$ cat config.mk
export PLATFORM = ihp-sg13g2
export DESIGN_NAME = serial_adder
export DESIGN_NICKNAME = d
export VERILOG_FILES = /design/src/rtl/serial_adder_pkg.sv /design/src/rtl/fa_cell.sv /design/src/rtl/serial_adder.sv
export SDC_FILE = /design/constraint.sdc
export NUM_CORES = 1
export LEC_CHECK = 0
export ABC_AREA = 1
export BUFFER_PORTS_ARGS = -buffer_cell sg13g2_buf_4
export CAP_MARGIN = 20
export CORE_ASPECT_RATIO = 1.2
export CORE_MARGIN = 22
export CORE_UTILIZATION = 38
export CTS_CLUSTER_SIZE = 7
export DETAILED_ROUTE_END_ITERATION = 10
export SLEW_MARGIN = 20
export SYNTH_ARGS = -nofsm -noshare
export SYNTH_HDL_FRONTEND = slang
export SYNTH_HIERARCHICAL = 1
export SYNTH_SLANG_ARGS = --single-unit
$ cat constraint.sdc
create_clock -name clk -period 0.9 [get_ports clk]
set_clock_uncertainty 0.05 [all_clocks]
set_input_delay 0.045 -clock clk [delete_from_list [all_inputs] [get_ports clk]]
set_output_delay 0.045 -clock clk [all_outputs]
set_load 0.02 [all_outputs]
$ cat src/rtl/serial_adder_pkg.sv
// rtl/serial_adder_pkg.sv - shared types and elaboration helpers for serial_adder
//
// Purpose : FSM state encoding, counter-width helper and parameter sanity check
//           used by the serial_adder top.
// Ports   : none (package)
package serial_adder_pkg;

  typedef enum logic [1:0] {
    IDLE = 2'b00,
    RUN  = 2'b01,
    DONE = 2'b10
  } state_t;

  // Slice counter width; a single-slice adder still needs one counter bit.
  function automatic int cnt_width(input int n);
    if (n <= 2) return 1;
    return $clog2(n);
  endfunction

  // Operands must split into whole slices and be at least two bits wide.
  function automatic bit split_ok(input int width, input int bpc);
    return (bpc > 0) && (width >= 2) && ((width % bpc) == 0);
  endfunction

endpackage

$ cat src/rtl/fa_cell.sv
// rtl/fa_cell.sv - single-bit combinational full adder
//
// Purpose : one full-adder cell; the serial adder chains several of these
//           ripple-style to form one slice.
// Ports   : a, b  in  operand bits
//           ci    in  carry in
//           s     out sum bit
//           co    out carry out
module fa_cell (
  input  logic a,
  input  logic b,
  input  logic ci,
  output logic s,
  output logic co
);

  assign s  = a ^ b ^ ci;
  assign co = (a & b) | (ci & (a ^ b));

endmodule

$ cat src/rtl/serial_adder.sv
// rtl/serial_adder.sv - multi-cycle adder processing BITS_PER_CYCLE bits per clock
//
// Purpose : adds a + b + cin, LSB slice first, one slice per RUN cycle, using a
//           ripple chain of fa_cell instances. Start/done handshake.
// Ports   : clk       in   clock, rising edge
//           reset     in   asynchronous active-high reset
//           start     in   request, accepted in IDLE or DONE
//           a, b      in   WIDTH-bit operands, captured on the accepting edge
//           cin       in   carry in, captured on the accepting edge
//           busy      out  high while in RUN
//           done      out  one-cycle pulse in DONE
//           sum       out  WIDTH-bit result, updated only on entry to DONE
//           cout      out  carry out of the MSB
//           overflow  out  signed overflow of the addition
module serial_adder
  import serial_adder_pkg::*;
#(
  parameter int WIDTH          = 8,
  parameter int BITS_PER_CYCLE = 1
) (
  input  logic             clk,
  input  logic             reset,
  input  logic             start,
  input  logic [WIDTH-1:0] a,
  input  logic [WIDTH-1:0] b,
  input  logic             cin,
  output logic             busy,
  output logic             done,
  output logic [WIDTH-1:0] sum,
  output logic             cout,
  output logic             overflow
);

  localparam int N        = WIDTH / BITS_PER_CYCLE;
  localparam int CW       = cnt_width(N);
  localparam int LAST_CNT = N - 1;

  if (!split_ok(WIDTH, BITS_PER_CYCLE)) begin : g_bad_split
    $error("serial_adder: WIDTH must be >= 2 and a multiple of BITS_PER_CYCLE");
  end

  state_t            state;
  state_t            state_next;
  logic [CW-1:0]     cnt;
  logic [WIDTH-1:0]  a_sr;
  logic [WIDTH-1:0]  b_sr;
  logic [WIDTH-1:0]  res_sr;
  logic              carry;

  logic              accept;
  logic              last;
  logic              step;

  logic [BITS_PER_CYCLE:0]   chain;
  logic [BITS_PER_CYCLE-1:0] slice_sum;
  logic [WIDTH-1:0]          res_next;

  // Ripple chain for one slice; chain[0] is the carry held between cycles.
  assign chain[0] = carry;

  for (genvar i = 0; i < BITS_PER_CYCLE; i++) begin : g_slice
    fa_cell u_fa (
      .a  (a_sr[i]),
      .b  (b_sr[i]),
      .ci (chain[i]),
      .s  (slice_sum[i]),
      .co (chain[i+1])
    );
  end

  // Result fills from the MSB side, so after N slices the LSB slice sits at bit 0.
  assign res_next = (res_sr >> BITS_PER_CYCLE)
                  | (WIDTH'(slice_sum) << (WIDTH - BITS_PER_CYCLE));

  always_comb begin
    state_next = state;
    accept     = 1'b0;
    last       = 1'b0;
    case (state)
      IDLE: begin
        if (start) begin
          accept     = 1'b1;
          state_next = RUN;
        end
      end
      RUN: begin
        if (cnt == CW'(LAST_CNT)) begin
          last       = 1'b1;
          state_next = DONE;
        end
      end
      DONE: begin
        if (start) begin
          accept     = 1'b1;
          state_next = RUN;
        end else begin
          state_next = IDLE;
        end
      end
      default: state_next = IDLE;
    endcase
  end

  assign step = (state == RUN);

  always_ff @(posedge clk or posedge reset) begin
    if (reset) begin
      state <= IDLE;
    end else begin
      state <= state_next;
    end
  end

  always_ff @(posedge clk or posedge reset) begin
    if (reset) begin
      cnt      <= '0;
      a_sr     <= '0;
      b_sr     <= '0;
      res_sr   <= '0;
      carry    <= 1'b0;
      sum      <= '0;
      cout     <= 1'b0;
      overflow <= 1'b0;
    end else if (accept) begin
      cnt    <= '0;
      a_sr   <= a;
      b_sr   <= b;
      res_sr <= '0;
      carry  <= cin;
    end else if (step) begin
      a_sr   <= a_sr >> BITS_PER_CYCLE;
      b_sr   <= b_sr >> BITS_PER_CYCLE;
      res_sr <= res_next;
      carry  <= chain[BITS_PER_CYCLE];
      cnt    <= cnt + CW'(1);
      if (last) begin
        // On the final slice the top cell is bit WIDTH-1, so its carry-in is
        // the carry into the MSB.
        cnt      <= '0;
        sum      <= res_next;
        cout     <= chain[BITS_PER_CYCLE];
        overflow <= chain[BITS_PER_CYCLE] ^ chain[BITS_PER_CYCLE-1];
      end
    end
  end

  assign busy = (state == RUN);
  assign done = (state == DONE);

endmodule

$ cat ihp-sg13g2_excerpts/config.mk
# From ihp-sg13g2/config.mk (excerpt)
# The design's config.mk overrides what is set with ?=.
export DONT_USE_CELLS += \
sg13g2_lgcp_1 \
sg13g2_sighold \
sg13g2_slgcp_1 \
sg13g2_dfrbp_2
export IO_PLACER_V ?= Metal2
export IO_PLACER_H ?= Metal3
export CORE_MARGIN ?= 17.5
export PLACE_DENSITY ?= 0.65
export MIN_ROUTING_LAYER    ?= Metal2
export MAX_ROUTING_LAYER    ?= Metal5
$ cat ihp-sg13g2_excerpts/tech.lef
# From ihp-sg13g2/lef/sg13g2_tech.lef (excerpt)
LAYER Metal2
  TYPE ROUTING ;
  DIRECTION VERTICAL ;
  PITCH 0.48 ;
  WIDTH 0.20 ;
END Metal2
LAYER Metal3
  TYPE ROUTING ;
  DIRECTION HORIZONTAL ;
  PITCH 0.42 ;
  WIDTH 0.20 ;
END Metal3
LAYER Metal4
  TYPE ROUTING ;
  DIRECTION VERTICAL ;
  PITCH 0.48 ;
  WIDTH 0.20 ;
END Metal4
LAYER Metal5
  TYPE ROUTING ;
  DIRECTION HORIZONTAL ;
  PITCH 0.42 ;
  WIDTH 0.20 ;
END Metal5
# From ihp-sg13g2/lef/sg13g2_stdcell.lef (excerpt)
SITE CoreSite
  CLASS CORE ;
  SIZE 0.48 BY 3.78 ;
END CoreSite
$ cat ihp-sg13g2_excerpts/setRC.tcl
# From ihp-sg13g2/setRC.tcl (excerpt)
# kohm/um and pF/um, for estimates until the routed wires are extracted.
set_layer_rc -layer Metal2 -resistance 2.53519E-03 -capacitance 1.69121E-04
set_layer_rc -layer Metal3 -resistance 1.54329E-03 -capacitance 1.82832E-04
set_layer_rc -layer Metal4 -resistance 6.31424E-04 -capacitance 1.66454E-04
set_layer_rc -layer Metal5 -resistance 6.84051E-04 -capacitance 8.57431E-05
set_wire_rc -signal -resistance 2.07259E-03 -capacitance 1.73072E-04
set_wire_rc -clock -resistance 2.48603E-03 -capacitance 1.44812E-04
$ cat ihp-sg13g2_excerpts/cells.lib
/* Excerpt of the cell library that the flow read, with its values unchanged. It holds, for a
   selection of cell families, the type with the most total area after synthesis of the first run.
   It also covers part of the worst setup path after layout of the first run. Delay tables are given
   for some arcs of that path, cut to the rows and columns near its slews and loads. The other
   tables are samples, cut to their first index points. Everything else is left out. */
/* ihp-sg13g2/lib/sg13g2_stdcell_typ_1p20V_25C.lib */
library (sg13g2_stdcell_typ_1p20V_25C) {
  delay_model : table_lookup;
  capacitive_load_unit (1,pf);
  leakage_power_unit : "1pW";
  time_unit : "1ns";
  voltage_unit : "1V";
  nom_temperature : 25;
  nom_voltage : 1.2;
  operating_conditions (sg13g2_stdcell_typ_1p20V_25C) {
    process : 1;
    temperature : 25;
    voltage : 1.2;
  }
  lu_table_template (TIMING_DELAY_7x7ds1) {
    variable_1 : input_net_transition;
    variable_2 : total_output_net_capacitance;
  }
  power_lut_template (passive_POWER_7x1ds1) {
    variable_1 : input_transition_time;
  }
  cell (sg13g2_a22oi_1) {
    area : 10.8486;
    cell_leakage_power : 138.865;
    pin (Y) {
      direction : "output";
      function : "!((A1*A2)+(B1*B2))";
      max_capacitance : 0.3;
    }
    pin (A1) {
      direction : "input";
      capacitance : 0.00310361;
      rise_capacitance : 0.00308057;
      fall_capacitance : 0.00312665;
    }
    pin (A2) {
      direction : "input";
      capacitance : 0.00309569;
      rise_capacitance : 0.00314706;
      fall_capacitance : 0.00304433;
    }
    pin (B1) {
      direction : "input";
      capacitance : 0.00303787;
      rise_capacitance : 0.00317505;
      fall_capacitance : 0.0029007;
    }
    pin (B2) {
      direction : "input";
      capacitance : 0.00301539;
      rise_capacitance : 0.00307879;
      fall_capacitance : 0.002952;
    }
  }
  cell (sg13g2_buf_8) {
    area : 23.5872;
    pin (X) {
      direction : "output";
      function : "A";
      max_capacitance : 2.4;
      timing () {
        related_pin : "A";
        timing_sense : positive_unate;
        timing_type : combinational;
        cell_fall (TIMING_DELAY_7x7ds1) {
          index_1 ("0.0186, 0.0966");
          index_2 ("0.001, 0.1872");
          values ( \
            "0.0630408, 0.128584", \
            "0.100198, 0.166951" \
          );
        }
      }
    }
    pin (A) {
      direction : "input";
      capacitance : 0.00856578;
      rise_capacitance : 0.00870885;
      fall_capacitance : 0.00842272;
    }
  }
  cell (sg13g2_dfrbpq_1) {
    area : 48.9888;
    cell_leakage_power : 510.516;
    pin (Q) {
      direction : "output";
      function : "IQ";
      max_capacitance : 0.3;
    }
    pin (CLK) {
      direction : "input";
      capacitance : 0.00276968;
      rise_capacitance : 0.00296935;
      fall_capacitance : 0.00253673;
      internal_power () {
        rise_power (passive_POWER_7x1ds1) {
          index_1 ("0.0186, 0.0966");
          values ( \
            "0.0110468, 0.0106605" \
          );
        }
      }
    }
    pin (D) {
      direction : "input";
      capacitance : 0.00141962;
      rise_capacitance : 0.00140953;
      fall_capacitance : 0.00142972;
    }
    pin (RESET_B) {
      direction : "input";
      capacitance : 0.00508666;
      rise_capacitance : 0.00509659;
      fall_capacitance : 0.00507838;
    }
    ff (IQ,IQN) {
      clear : "RESET_B'";
      clocked_on : "CLK";
      next_state : "D";
    }
  }
  cell (sg13g2_dfrbpq_2) {
    area : 50.8032;
    pin (Q) {
      direction : "output";
      function : "IQ";
      max_capacitance : 0.6;
      timing () {
        related_pin : "CLK";
        timing_sense : non_unate;
        timing_type : rising_edge;
        cell_rise (TIMING_DELAY_7x7ds1) {
          index_1 ("0.0186, 0.0966, 0.174");
          index_2 ("0.001, 0.0468");
          values ( \
            "0.167479, 0.239245", \
            "0.205028, 0.276785", \
            "0.230715, 0.302456" \
          );
        }
      }
    }
    pin (CLK) {
      direction : "input";
      capacitance : 0.00277906;
      rise_capacitance : 0.00297907;
      fall_capacitance : 0.00254571;
    }
    pin (D) {
      direction : "input";
      capacitance : 0.00142328;
      rise_capacitance : 0.00141333;
      fall_capacitance : 0.00143324;
    }
    pin (RESET_B) {
      direction : "input";
      capacitance : 0.00513072;
      rise_capacitance : 0.00514108;
      fall_capacitance : 0.00512209;
    }
    ff (IQ,IQN) {
      clear : "RESET_B'";
      clocked_on : "CLK";
      next_state : "D";
    }
  }
  cell (sg13g2_nand2_1) {
    area : 7.2576;
    cell_leakage_power : 81.2456;
    pin (Y) {
      direction : "output";
      function : "!(A*B)";
      max_capacitance : 0.3;
      timing () {
        related_pin : "A";
        timing_sense : negative_unate;
        timing_type : combinational;
        cell_rise (TIMING_DELAY_7x7ds1) {
          index_1 ("0.0186, 0.0966");
          index_2 ("0.001, 0.0234");
          values ( \
            "0.022718, 0.0868603", \
            "0.0437056, 0.129513" \
          );
        }
        cell_fall (TIMING_DELAY_7x7ds1) {
          index_1 ("0.0186, 0.0966, 0.174");
          index_2 ("0.001, 0.0234");
          values ( \
            "0.0301493, 0.124142", \
            "0.0529312, 0.165599", \
            "0.0657727, 0.201198" \
          );
        }
      }
    }
    pin (A) {
      direction : "input";
      capacitance : 0.00288593;
      rise_capacitance : 0.00292764;
      fall_capacitance : 0.00284422;
    }
    pin (B) {
      direction : "input";
      capacitance : 0.00297812;
      rise_capacitance : 0.00309603;
      fall_capacitance : 0.0028602;
    }
  }
  cell (sg13g2_nand2_2) {
    area : 10.8864;
    pin (Y) {
      direction : "output";
      function : "!(A*B)";
      max_capacitance : 0.6;
      timing () {
        related_pin : "B";
        timing_sense : negative_unate;
        timing_type : combinational;
        cell_fall (TIMING_DELAY_7x7ds1) {
          index_1 ("0.0186, 0.0966, 0.174");
          index_2 ("0.001, 0.0468, 0.078");
          values ( \
            "0.0335398, 0.133185, 0.199677", \
            "0.0573555, 0.170153, 0.237361", \
            "0.0707263, 0.201703, 0.271956" \
          );
        }
      }
    }
    pin (A) {
      direction : "input";
      capacitance : 0.00559162;
      rise_capacitance : 0.00568422;
      fall_capacitance : 0.00549903;
    }
    pin (B) {
      direction : "input";
      capacitance : 0.00571313;
      rise_capacitance : 0.00595231;
      fall_capacitance : 0.00547395;
    }
  }
  cell (sg13g2_nor2_2) {
    area : 10.8864;
    pin (Y) {
      direction : "output";
      function : "!(A+B)";
      max_capacitance : 0.3;
      timing () {
        related_pin : "A";
        timing_sense : negative_unate;
        timing_type : combinational;
        cell_rise (TIMING_DELAY_7x7ds1) {
          index_1 ("0.0186, 0.0966");
          index_2 ("0.001, 0.0234");
          values ( \
            "0.0393946, 0.106203", \
            "0.0627281, 0.136898" \
          );
        }
      }
    }
    pin (A) {
      direction : "input";
      capacitance : 0.00580332;
      rise_capacitance : 0.0057576;
      fall_capacitance : 0.00584904;
    }
    pin (B) {
      direction : "input";
      capacitance : 0.00560432;
      rise_capacitance : 0.00575112;
      fall_capacitance : 0.00545751;
    }
  }
}
Use of the excerpt's cells after synthesis of the first run
{ "synth_cells_by_type": {"columns": ["cell", "n", "area_um2"], "rows": [
  ["dfrbpq_1", 39, 1910.6],
  ["nand2_1", 79, 573.4],
  ["a22oi_1", 13, 141.0],
  ["buf_8", 2, 47.2],
  ["nand2_2", 4, 43.5],
  ["nor2_2", 4, 43.5],
  ["other types (13)", 48, 384.7],
  ["all cells", 189, 3143.9]
]} }

Worst setup path after layout of the first run, arc by arc
Loads are pin plus wire capacitance. Wire resistance can move a delay away from a plain table lookup.
{ "layout_path_start": {"kind": "reg2reg", "launch_clock_arrival_ns": 0.2233} }
{ "layout_path_arcs": {"columns": ["cell", "arc", "edge_in_out", "wire_delay_in_ns", "input_transition_ns", "fanout", "load_cap_pF", "arc_delay_ns", "out_arrival_ns"], "rows": [
  ["dfrbpq_2", "CLK to Q", "rise to rise", 0.0000, 0.0392, 2, 0.0168, 0.2022, 0.4255],
  ["buf_8", "A to X", "rise to rise", 0.0001, 0.0469, 3, 0.0177, 0.0761, 0.5017],
  ["nand2_2", "B to Y", "rise to fall", 0.0001, 0.0234, 5, 0.0266, 0.0911, 0.5929],
  ["nor2_2", "A to Y", "fall to rise", 0.0002, 0.0880, 2, 0.0088, 0.0857, 0.6788],
  ["nand2_2", "A to Y", "rise to fall", 0.0000, 0.0613, 2, 0.0217, 0.0896, 0.7685],
  ["buf_8", "A to X", "fall to fall", 0.0004, 0.0797, 5, 0.0242, 0.1004, 0.8692],
  ["nand2_1", "A to Y", "fall to rise", 0.0001, 0.0262, 1, 0.0047, 0.0358, 0.9052],
  ["nand2_1", "A to Y", "rise to fall", 0.0000, 0.0346, 1, 0.0035, 0.0458, 0.9510]
]} }
{ "layout_capture": {"t_arrival_ns": 0.9511, "t_required_ns": 0.9594, "slack_ns": 0.0083} }

==> results of run 1 <==
## layer usage
| metal | wire [um] | GRT usage, % | vias up |
|---|---|---|---|
| Metal3 | 2490 | 7.26 | 11 |
| Metal1 | - | - | 822 |
| Metal2 | 3100 | 11.8 | 615 |
| Metal5 | 0 | 0 | - |
| Metal4 | 91 | 0 | 0 |
## worst reg2reg max path, delay by kind of cell, from the launching register on
kind | cells | stage delay [ns]
buffers and inverters | 2 | 0.18
flip-flops | 1 | 0.20
AND/OR/NAND/NOR | 5 | 0.36
## registers in the layout (all words and copies together) (netlist names)
| register | flops |
|---|---|
| a_sr | 8 |
| overflow | 1 |
| res_sr | 7 |
| sum | 8 |
| b_sr | 8 |
| carry | 1 |
| cnt | 3 |
| cout | 1 |
| state | 2 |
## logic make-up after synthesis
logic type | after synthesis | synth area share (%)
flops | 39 | 60.8
compound gates | 25 | 7.95
xor+xnor | 2 | 0.923
buf+inv | 24 | 6.23
simple gates | 99 | 24.1
## metrics by stage
step / instances / setup slack (ns)
detailed placement: 244 / 0.00565
CTS: 272 / -0.00835
floorplan: 189 / 0.0877
global route: 282 / -0.0442
finish: 282 / 0.00830
global placement: 244 / 0.0466
## cell type report
class                   instances  area share [%]
flip-flops and latches         39            43.2
repair buffers                 90            27.4
multi-input cells             126            24.0
clock buffers                   9            2.95
inverters                      17            2.33
clock inverters                 1           0.123
## cell usage after synthesis
cell       n  share of area (%)
nand3_1    5                1.4
nand2_1   79                 18
buf_2      3               0.87
buf_8      2                1.5
dfrbpq_1  39                 61
nor3_1     1               0.29
inv_1     15                2.6
a22oi_1   13                4.5
buf_1      1               0.23
inv_4      1               0.35
nand2_2    4                1.4
buf_4      1               0.46
xnor2_1    1               0.46
nor2_2     4                1.4
nor2_1     6                1.4
inv_2      1               0.23
o21ai_1   10                2.9
a21oi_1    2               0.58
xor2_1     1               0.46
## power by group through the flow
stage          logic, mW  registers [mW]  clock network [mW]
6_report            2.36            3.71               0.732
5_1_grt             2.65            3.77               0.830
4_1_cts             2.05            3.70               0.761
3_5_place_dp        1.89            3.73                   0
3_3_place_gp        1.86            3.71                   0
2_1_floorplan       1.05            3.78                   0
## timing repair
action                                  4_1_cts  5_1_grt
setup buffers                                 2       11
pin swaps                                     2        5
resized for setup                             7       22
cloned                                        0        0
hold buffers                                 16        0
hold endpoints to repair                     16        0
endpoints found under the setup margin        2       36
## final timing paths
check	cells past startpoint	start	slack, ns	endpoint
hold reg to reg	2	sum[1]$_DFFE_PP0P_	0.24	sum[1]$_DFFE_PP0P_
setup reg to reg	7	state[0]$_DFFE_PP0P_	0.008	sum[4]$_DFFE_PP0P_
min in group asynchronous	3	reset	0.14	res_sr[2]$_DFFE_PP0P_
max in group asynchronous	3	reset	0.48	b_sr[5]$_DFFE_PP0P_
hold / removal	5	a[1]	0.03	a_sr[1]$_DFFE_PP0P_
setup / recovery	7	state[0]$_DFFE_PP0P_	0.008	sum[4]$_DFFE_PP0P_
==> results.md, run 1 <==
- Fmax: 1.12 GHz
- Width of the die: 127 um
- Area Growth Syn to Fin: 41.0%
- Flop pwr share: 54.6%
- Vias in the first global route: 1560
- Clock slew at reported path FFs: 0.04 ns
- Die Ht: 144 um
- Num rows: 26
- Remaining routing DRC violations: 0
- Most common cell after layout, fill and taps aside: nand2_1
- Total power: 6.80 mW
- Initial core utilization: 38.8%
- Sequential fraction of the synthesis area: 60.8%
- Switch share: 26.0%
- FF+latch area: 0.00192 sq mm
- WL final: 5680 um
- Largest net degree at the start of global routing: 9
- Final Util: 54.6%
- LEAKAGE: 263 nW
- Full die area: 0.0182 sq mm
- Slew Viols, Final: 0
- I/O pin cnt: 32
- Required @ worst endpoint: 0.96 ns
- Final setup fails: 0
- CP startpoint kind: register
- Syn avg cell area: 16.6 sq um
- Clk pwr share: 10.8%
- Min Hold Slack: 0.0301 ns
- Area of placed instances: 0.00377 sq mm
- CP max FO: 5
- Final Critical Period: 0.892 ns
- Total GRT Usage: 4.61%
- VDD IR max: 0.0146 V
- Initial antenna violation count: 0
- Share of layout cells above drive strength 1: 27.0%
- Setup crit end kind: register
- Number of max-fanout violations in the final report: 0
- Critical-path cell list: buf_8 > nand2_2 > nor2_2 > nand2_2 > buf_8 > nand2_1 > nand2_1
- Htree depth: 3
- Final hold violation count: 0
- Combinational share of power: 34.7%
- Fill count: 455
- Power Internal: 5.04 mW
- Detailed placer's ending HPWL: 4160 um
- DR WL/cell: 20.1 um
- CTS Root Cell: buf_4
- Pwr dens: 1530 mW/mm^2
- Synth Instances: 189
- Later-pin clock latency in the skew report: 0.23 ns
- TritonCTS Buffers: 9
- Crit path DAT: 0.95 ns
- Detailed Route Iter0 Violations: 91
- Status: complete, no violations
- Top Family by Delay on Critical Path: simple AND/OR/NAND/NOR gates
- Type of the worst min-delay path: in2reg
- Global-route wire length before repair: 9060 um
- Final Cell Area: 0.00443 sq mm
- Core area: 0.00811 sq mm
- Syn nets: 209
- Vias/cell: 5.13
- Diode count: 0
- CTS Buffer Depth: 2
- RSZ-0062 raised after global routing: true
- Tcrit/Tclk final: 99.1%
- Net Switching: 1.77 mW
- CTS tree: done
- Routed Antenna Nets: 0
- Port bufs: 31
- WS Path Type: reg2reg
- Most frequent cells in the layout: 73 x nand2_1, 41 x buf_4, 36 x dfrbpq_1
- Slowest stage cell, crit path: dfrbpq_2
- Synthesized cell area: 0.00314 sq mm
- Worst path bufs/invs: 2
- Tightest Pin Transition: 0.245 ns
- Slew headroom: 90.2%
- N_taps: 0
- Area of the multi-input gates: 0.00106 sq mm
- Vias: 1448
- GP Congestion: 0.484
- Synth Register Bits: 39
- Nets: 303
- Detailed Routing Iterations Pass 1: 4
- Library cells used by synthesis: 19
- Largest stage delay on the critical path: 0.20 ns
- Maxcap violations: 0
- Fin Setup TNS: 0 ns
- Clock sink count: 39
- Remaining global-route overflow: 0
- Yosys synthesis warning count: 4
Power figures use the tool's default switching activity.
==> run 2: changes to the inputs <==
Clock period 0.9 ns to 1.1 ns, I/O delays scaled along.
==> run 2 against run 1 <==
Effect of this change:
- first-iteration DRC count decreased by 42%
- via count decreased by 6.4%
- wire length decreased by 6.8%
- total power decreased by 25%
- non-clock buffer count decreased by 23
- largest cell class unchanged
- largest power group unchanged
- highest routed layer unchanged
==> results.md, run 2 (synthesis results as in run 1) <==
- Status: complete, no violations (unchanged)
- Most frequent cells in the layout: 79 x nand2_1, 40 x buf_4, 39 x dfrbpq_1 (was 73 x nand2_1, 41 x buf_4, 36 x dfrbpq_1)
- Final Critical Period: 1.01 ns
- Metal2 GRT Util: 11.0% (was 11.8%)
- Full die area: 0.0182 sq mm (unchanged)
- Critical-path cell list: inv_1 > nor2_2 > buf_2 > buf_4 (was buf_8 > nand2_2 > nor2_2 > nand2_2 > buf_8 > nand2_1 > nand2_1)
- Htree depth: 3 (unchanged)
- CTS Buffer Depth: 2 (unchanged)
- Top flop regs: a_sr x8, b_sr x8, sum x8 (unchanged)
- Slowest stage cell, crit path: dfrbpq_1 (was dfrbpq_2)
- Metal3 Use GR: 7.10% (was 7.26%)
- Area Growth Syn to Fin: 29.4% (was 41.0%)
- Global-route wire length before repair: 8610 um (was 9060 um)
- Largest stage delay on the critical path: 0.22 ns (was 0.20 ns)
- Total GRT Usage: 4.41% (was 4.61%)
- Die Ht: 144 um (unchanged)
- RSZ-0062 raised after global routing: false (was true)
- Share of layout cells above drive strength 1: 22.0% (was 27.0%)
- Num rows: 26 (unchanged)
- I/O pin cnt: 32 (unchanged)
- Critical path depth: 4 (was 7)
- Final setup fails: 0 (unchanged)
- Fmax: 0.987 GHz
- Later-pin clock latency in the skew report: 0.22 ns (was 0.23 ns)
- HP Start: start (was a[1])
- DR WL/cell: 20.4 um (was 20.1 um)
- Vias: 1356 (was 1448)
- CP max FO: 8 (was 5)
- Number of max-fanout violations in the final report: 0 (unchanged)
- Hold path depth: 3 (was 5)
- Maxcap violations: 0 (unchanged)
- Worst Setup SP: state[0]$_DFFE_PP0P_ (unchanged)
- FF-to-FF Start: state[0]$_DFFE_PP0P_ (unchanged)
- LEAKAGE: 277 nW (was 263 nW)
- Setup bufs post-CTS: 0 (was 2)
- Nets: 280 (was 303)
- Detailed Route Iter0 Violations: 53 (was 91)
- Initial antenna violation count: 0 (unchanged)
- Most common cell after layout, fill and taps aside: nand2_1 (unchanged)
- Total power: 5.07 mW (was 6.80 mW)
- GP Congestion: 0.491 (was 0.484)
- CP startpoint kind: register (unchanged)
- Fill count: 478 (was 455)
- Worst setup path end: busy (was sum[4]$_DFFE_PP0P_)
- Top Family by Delay on Critical Path: buffers and inverters (was simple AND/OR/NAND/NOR gates)
- Clock slew at reported path FFs: 0.04 ns (about the same)
- CTS tree: done (unchanged)
- Initial core utilization: 38.8% (unchanged)
- Width of the die: 127 um (unchanged)
- Reg2Reg Depth: 6 (was 7)
- Remaining global-route overflow: 0 (unchanged)
- Crit path DAT: 0.91 ns (was 0.95 ns)
- Setup crit end kind: output port (was register)
- WL final: 5290 um (was 5680 um)
- Required @ worst endpoint: 1.00 ns (was 0.96 ns)
- Remaining routing DRC violations: 0 (unchanged)
- R2R setup slack: 0.18 ns (was 0.008 ns)
- Largest net degree at the start of global routing: 9 (unchanged)
- Type of the worst min-delay path: in2reg (unchanged)
- Metal4 Track Usage GR: 0% (unchanged)
- Core area: 0.00811 sq mm (unchanged)
- VDD IR max: 0.0142 V (was 0.0146 V)
- Fin Setup TNS: 0 ns (unchanged)
- Vias in the first global route: 1452 (was 1560)
- Slew headroom: 92.0% (was 90.2%)
- Clock sink count: 39 (unchanged)
- TritonCTS Buffers: 9 (unchanged)
- Diode count: 0 (unchanged)
- Detailed Routing Iterations Pass 1: 4 (unchanged)
- Grt peak-use layer: Metal2 (unchanged)
- N_taps: 0 (unchanged)
- CTS Root Cell: buf_4 (unchanged)
- Vias/cell: 5.24 (was 5.13)
- Final hold violation count: 0 (unchanged)
- Pwr dens: 1250 mW/mm^2 (was 1530 mW/mm^2)
- End of the worst register-to-register path: sum[5]$_DFFE_PP0P_ (was sum[4]$_DFFE_PP0P_)
- Slew Viols, Final: 0 (unchanged)
- Worst path bufs/invs: 3 (was 2)
- WS Path Type: reg2out (was reg2reg)
- Tcrit/Tclk final: 92.1%
- Detailed placer's ending HPWL: 4110 um (was 4160 um)
- Routed Antenna Nets: 0 (unchanged)
- Tightest Pin Transition: 0.201 ns (was 0.245 ns)
- Port bufs: 31 (unchanged)
## run 2: final cells by class
type                            count  area, sq um  share of cell area (%)
Sequential cell                    39         1910                    47.0
Clock inverter                      1         5.44                   0.134
Clock buffer                        9          131                    3.21
Inverter                           17         99.8                    2.45
Multi-Input combinational cell    126         1040                    25.5
Timing Repair Buffer               67          884                    21.7
## run 2: how the worst min path moves through the flow
| stage | endpoint | slack, ns |
|---|---|---|
| 6_report | state[0]$_DFFE_PP0P_ | 0.02 |
| 5_1_grt | state[0]$_DFFE_PP0P_ | 0.02 |
| 4_1_cts | state[0]$_DFFE_PP0P_ | 0.02 |
| 3_5_place_dp | a_sr[7]$_DFFE_PP0P_ | 0.18 |
| 3_3_place_gp | b_sr[7]$_DFFE_PP0P_ | 0.17 |
| 2_1_floorplan | a_sr[7]$_DFFE_PP0P_ | 0.10 |
## run 2: power by group
part | total, mW | switching, mW | internal (mW)
Sequential | 3.04 | 0.248 | 2.80
Combinational | 1.43 | 0.793 | 0.635
Clock | 0.600 | 0.298 | 0.302
Total | 5.07 | 1.34 | 3.73
## run 2: what timing repair did
| item | 4_1_cts | 5_1_grt |
|---|---|---|
| resized for setup | 1 | 0 |
| hold buffers | 16 | 0 |
| setup endpoints to repair | 1 | 0 |
| endpoints found under the hold margin | 16 | 0 |
## run 2: per-layer routing
| layer | vias to the layer above | wire length [um] |
|---|---|---|
| Metal2 | 571 | 2830 |
| Metal3 | 10 | 2420 |
| Metal1 | 775 | - |
| Metal5 | - | 0 |
| Metal4 | 0 | 49 |
## run 2: stage by stage
stage | instances | utilization [%] | worst slack [ns] | hold WS [ns] | area [sq um]
after global routing | 259 | 50.1 | 0.00421 | 0.0210 | 4070
after floorplan | 189 | - | 0.108 | 0.104 | 3140
after CTS | 259 | 50.1 | 0.0615 | 0.0172 | 4070
after detailed placement | 233 | 45.2 | 0.184 | 0.177 | 3670
after global placement | 233 | 45.2 | 0.190 | 0.170 | 3670
final | 259 | 50.1 | 0.0869 | 0.0239 | 4070
## run 2: worst min-delay path: stages
cell     delay (ns)
buf_4          0.06
nand2_1        0.07
a21oi_1        0.07
==> run 3: changes to the inputs <==
Settings changed: ABC_AREA 1 to not set.
==> run 3 against run 2 <==
Effect of this change:
- synthesized cell count fell by 19%
- sequential power barely moved
- largest cell class unchanged
- non-clock buffer count fell by 3
- register-to-register slack got worse by 0.10 ns
- critical path depth did not move
- sequential share of layout area rose by 1.7 points
- clock power rose by 1%
- worst setup slack got worse by 0.010 ns
==> results.md, run 3 <==
- Metal3 Use GR: 6.93% (was 7.10%)
- Initial antenna violation count: 0 (unchanged)
- Maxcap violations: 0 (unchanged)
- Status: complete, no violations (unchanged)
- Yosys synthesis warning count: 4 (unchanged)
- Top flop regs: a_sr x8, b_sr x8, sum x8 (unchanged)
- Type of the worst min-delay path: in2reg (unchanged)
- Reg2Reg Depth: 4 (was 6)
- I/O pin cnt: 32 (unchanged)
- Final setup fails: 0 (unchanged)
- WL final: 5450 um (was 5290 um)
- GP Congestion: 0.503 (was 0.491)
- Clock slew at reported path FFs: 0.04 ns (about the same)
- Synth top cells by count: 39 x dfrbpq_1, 26 x o21ai_1, 25 x inv_1 (was 79 x nand2_1, 39 x dfrbpq_1, 15 x inv_1)
- Hold path depth: 3 (unchanged)
- WS Path Type: reg2reg (was reg2out)
- Largest stage delay on the critical path: 0.22 ns (about the same)
- Slew headroom: 91.0% (was 92.0%)
- Nets: 240 (was 280)
- Dpl ws: 0.0898 ns (was 0.184 ns)
- Fin Setup TNS: 0 ns (unchanged)
- Port bufs: 31 (unchanged)
- Final non-filler cell total: 219 (was 259)
- Crit path DAT: 1.08 ns (was 0.91 ns)
- Routed Antenna Nets: 0 (unchanged)
- Total power: 4.98 mW (was 5.07 mW)
- Global-route wire length before repair: 8940 um (was 8610 um)
- Metal4 routed WL: 114 um (was 49 um)
- Min Hold Slack: 0.0260 ns (was 0.0239 ns)
- Pwr dens: 1270 mW/mm^2 (was 1250 mW/mm^2)
- Syn nets: 173 (was 209)
- Metal2 GRT Util: 12.3% (was 11.0%)
- CTS Root Cell: buf_4 (unchanged)
- Remaining global-route overflow: 0 (unchanged)
- Tcrit/Tclk final: 93.1% (was 92.1%)
- Final hold violation count: 0 (unchanged)
- Total GRT Usage: 4.65% (was 4.41%)
- TritonCTS Buffers: 9 (unchanged)
- VDD IR max: 0.0112 V (was 0.0142 V)
- Syn avg cell area: 19.9 sq um (was 16.6 sq um)
- Area Growth Syn to Fin: 28.8% (was 29.4%)
- Top_reg_cell synth: dfrbpq_1 (unchanged)
- Largest net degree at the start of global routing: 9 (unchanged)
- RSZ-0062 raised after global routing: false (unchanged)
- Setup bufs post-CTS: 0 (unchanged)
- CTS tree: done (unchanged)
- Synthesized cell area: 0.00304 sq mm (was 0.00314 sq mm)
- DR WL/cell: 24.9 um (was 20.4 um)
- Tightest Pin Transition: 0.225 ns (was 0.201 ns)
- Remaining routing DRC violations: 0 (unchanged)
- Die Ht: 142 um (was 144 um)
- Slew Viols, Final: 0 (unchanged)
- Num rows: 25 (was 26)
- Most frequent cells in the layout: 40 x buf_4, 39 x dfrbpq_1, 26 x inv_1, 26 x o21ai_1, 16 x dlygate4sd3_1 (was 79 x nand2_1, 40 x buf_4, 39 x dfrbpq_1)
- N_taps: 0 (unchanged)
- CP startpoint kind: register (unchanged)
- CP max FO: 8 (unchanged)
- Fmax: 0.977 GHz (was 0.987 GHz)
- LEAKAGE: 264 nW (was 277 nW)
- Top post-synthesis cells by area: dfrbpq_1 63%, o21ai_1 7.7%, mux2_1 7.2% (was dfrbpq_1 61%, nand2_1 18%, a22oi_1 4.5%)
- Core area: 0.00771 sq mm (was 0.00811 sq mm)
- Critical-path cell list: nand3_1 > nor2_2 > buf_2 > mux2_1 (was inv_1 > nor2_2 > buf_2 > buf_4)
- Library cells used by synthesis: 21 (was 19)
- Later-pin clock latency in the skew report: 0.22 ns (about the same)
- Number of max-fanout violations in the final report: 0 (unchanged)
- Critical path depth: 4 (unchanged)
- Htree depth: 3 (unchanged)
- Clock sink count: 39 (unchanged)
- Width of the die: 126 um (was 127 um)
- Synth Register Bits: 39 (unchanged)
- Slowest stage cell, crit path: dfrbpq_1 (unchanged)
- Most frequent cell after synthesis: dfrbpq_1 (was nand2_1)
- Detailed placer's ending HPWL: 4130 um (was 4110 um)
- Grt peak-use layer: Metal2 (unchanged)
- Synth Instances: 153 (was 189)
- CTS Buffer Depth: 2 (unchanged)
- Full die area: 0.0179 sq mm (was 0.0182 sq mm)
- Vias/cell: 5.88 (was 5.24)
- Metal4 Track Usage GR: 0.0537% (was 0%)
- Detailed Routing Iterations Pass 1: 4 (unchanged)
- Metal3 wire length: 2360 um (was 2420 um)
- Diode count: 0 (unchanged)
- Most common cell after layout, fill and taps aside: buf_4 (was nand2_1)
- Detailed Route Iter0 Violations: 61 (was 53)
- Share of layout cells above drive strength 1: 21.9% (was 22.0%)
- Post-route setup slack: 0.0764 ns (was 0.0869 ns)
- Post-synth top area cell: dfrbpq_1 (unchanged)
- Required @ worst endpoint: 1.15 ns (was 1.00 ns)
- Share of the synthesized area in the top cell type: 62.8% (was 60.8%)
- Vias: 1287 (was 1356)
- Final Critical Period: 1.02 ns (was 1.01 ns)
- Sequential fraction of the synthesis area: 62.8% (was 60.8%)
- Metal2 WL: 2970 um (was 2830 um)
- Top Family by Delay on Critical Path: simple AND/OR/NAND/NOR gates (was buffers and inverters)
- Placed Cells incl. Taps: 193 (was 233)
- Vias in the first global route: 1415 (was 1452)
- Initial core utilization: 39.5% (was 38.8%)
- Setup crit end kind: register (was output port)
- Worst path bufs/invs: 1 (was 3)
[run 3: cell count changes in the layout (fill, tap and decap cells not counted), sizes merged, moves of 3 or more]
cell and change:
nand3 -4, inv +9, o21ai +16, nand2 -72
mux2 +12, buf -3, nor2 -7
[run 3: timing repair]
action                                 4_1_cts  5_1_grt
hold buffers                                15        1
endpoints found under the hold margin       15        1
gates resized for setup                      0        1
setup endpoints to repair                    0        1
[run 3: power by group]
group          switching, mW  internal [mW]  total [mW]
Combinational          0.706          0.649        1.36
Sequential             0.251           2.76        3.02
Clock                  0.305          0.302       0.607
Total                   1.26           3.72        4.98
[run 3: layout make-up]
class                   count  area [sq um]
clock buffers               9           131
inverters                  26           147
flip-flops and latches     39          1910
clock inverters             1          5.44
fillers                   429          3790
repair buffers             64           858
multi-input cells          80           871
[run 3: logic make-up (layout without fill, tap and decap cells)]
kind of cell	count (synthesis)	after routing	synth area share [%]
AOI/OAI and AO/OA	44	44	14.0
buffers and inverters	34	100	8.64
xor gates and xnor gates	3	3	1.43
and+or+nand+nor	21	21	5.96
DFF	39	39	62.8
muxes	12	12	7.15
[run 3: final timing paths]
check / end / from / slack [ns]
worst max-delay path: sum[6]$_DFFE_PP0P_ / cnt[1]$_DFFE_PP0P_ / 0.08
worst min-delay path: a_sr[6]$_DFFE_PP0P_ / a[6] / 0.03
worst max register to register: sum[6]$_DFFE_PP0P_ / cnt[1]$_DFFE_PP0P_ / 0.08
worst min register to register: a_sr[3]$_DFFE_PP0P_ / a_sr[3]$_DFFE_PP0P_ / 0.26
max in group asynchronous: a_sr[2]$_DFFE_PP0P_ / reset / 0.57
min in group asynchronous: sum[3]$_DFFE_PP0P_ / reset / 0.14
[run 3: routing by layer]
metal	share of wire, %	vias to the layer above
Metal5	0	-
Metal4	2.1	0
Metal3	43	23
Metal2	54	587
Metal1	-	677
[run 3: worst register-to-register path, delay by kind of cell (launching register included)]
family | cells | stage delay, ns
multiplexers | 1 | 0.18
AND/OR/NAND/NOR | 2 | 0.27
buffers and inverters | 1 | 0.18
flip-flops | 1 | 0.22
[run 3: through the flow]
stage	area [sq um]	utilization [%]
4_1_cts	3900	50.6
5_1_grt	3920	50.9
2_1_floorplan	3040	-
6_report	3920	50.9
3_5_place_dp	3520	45.7
3_3_place_gp	3520	45.7
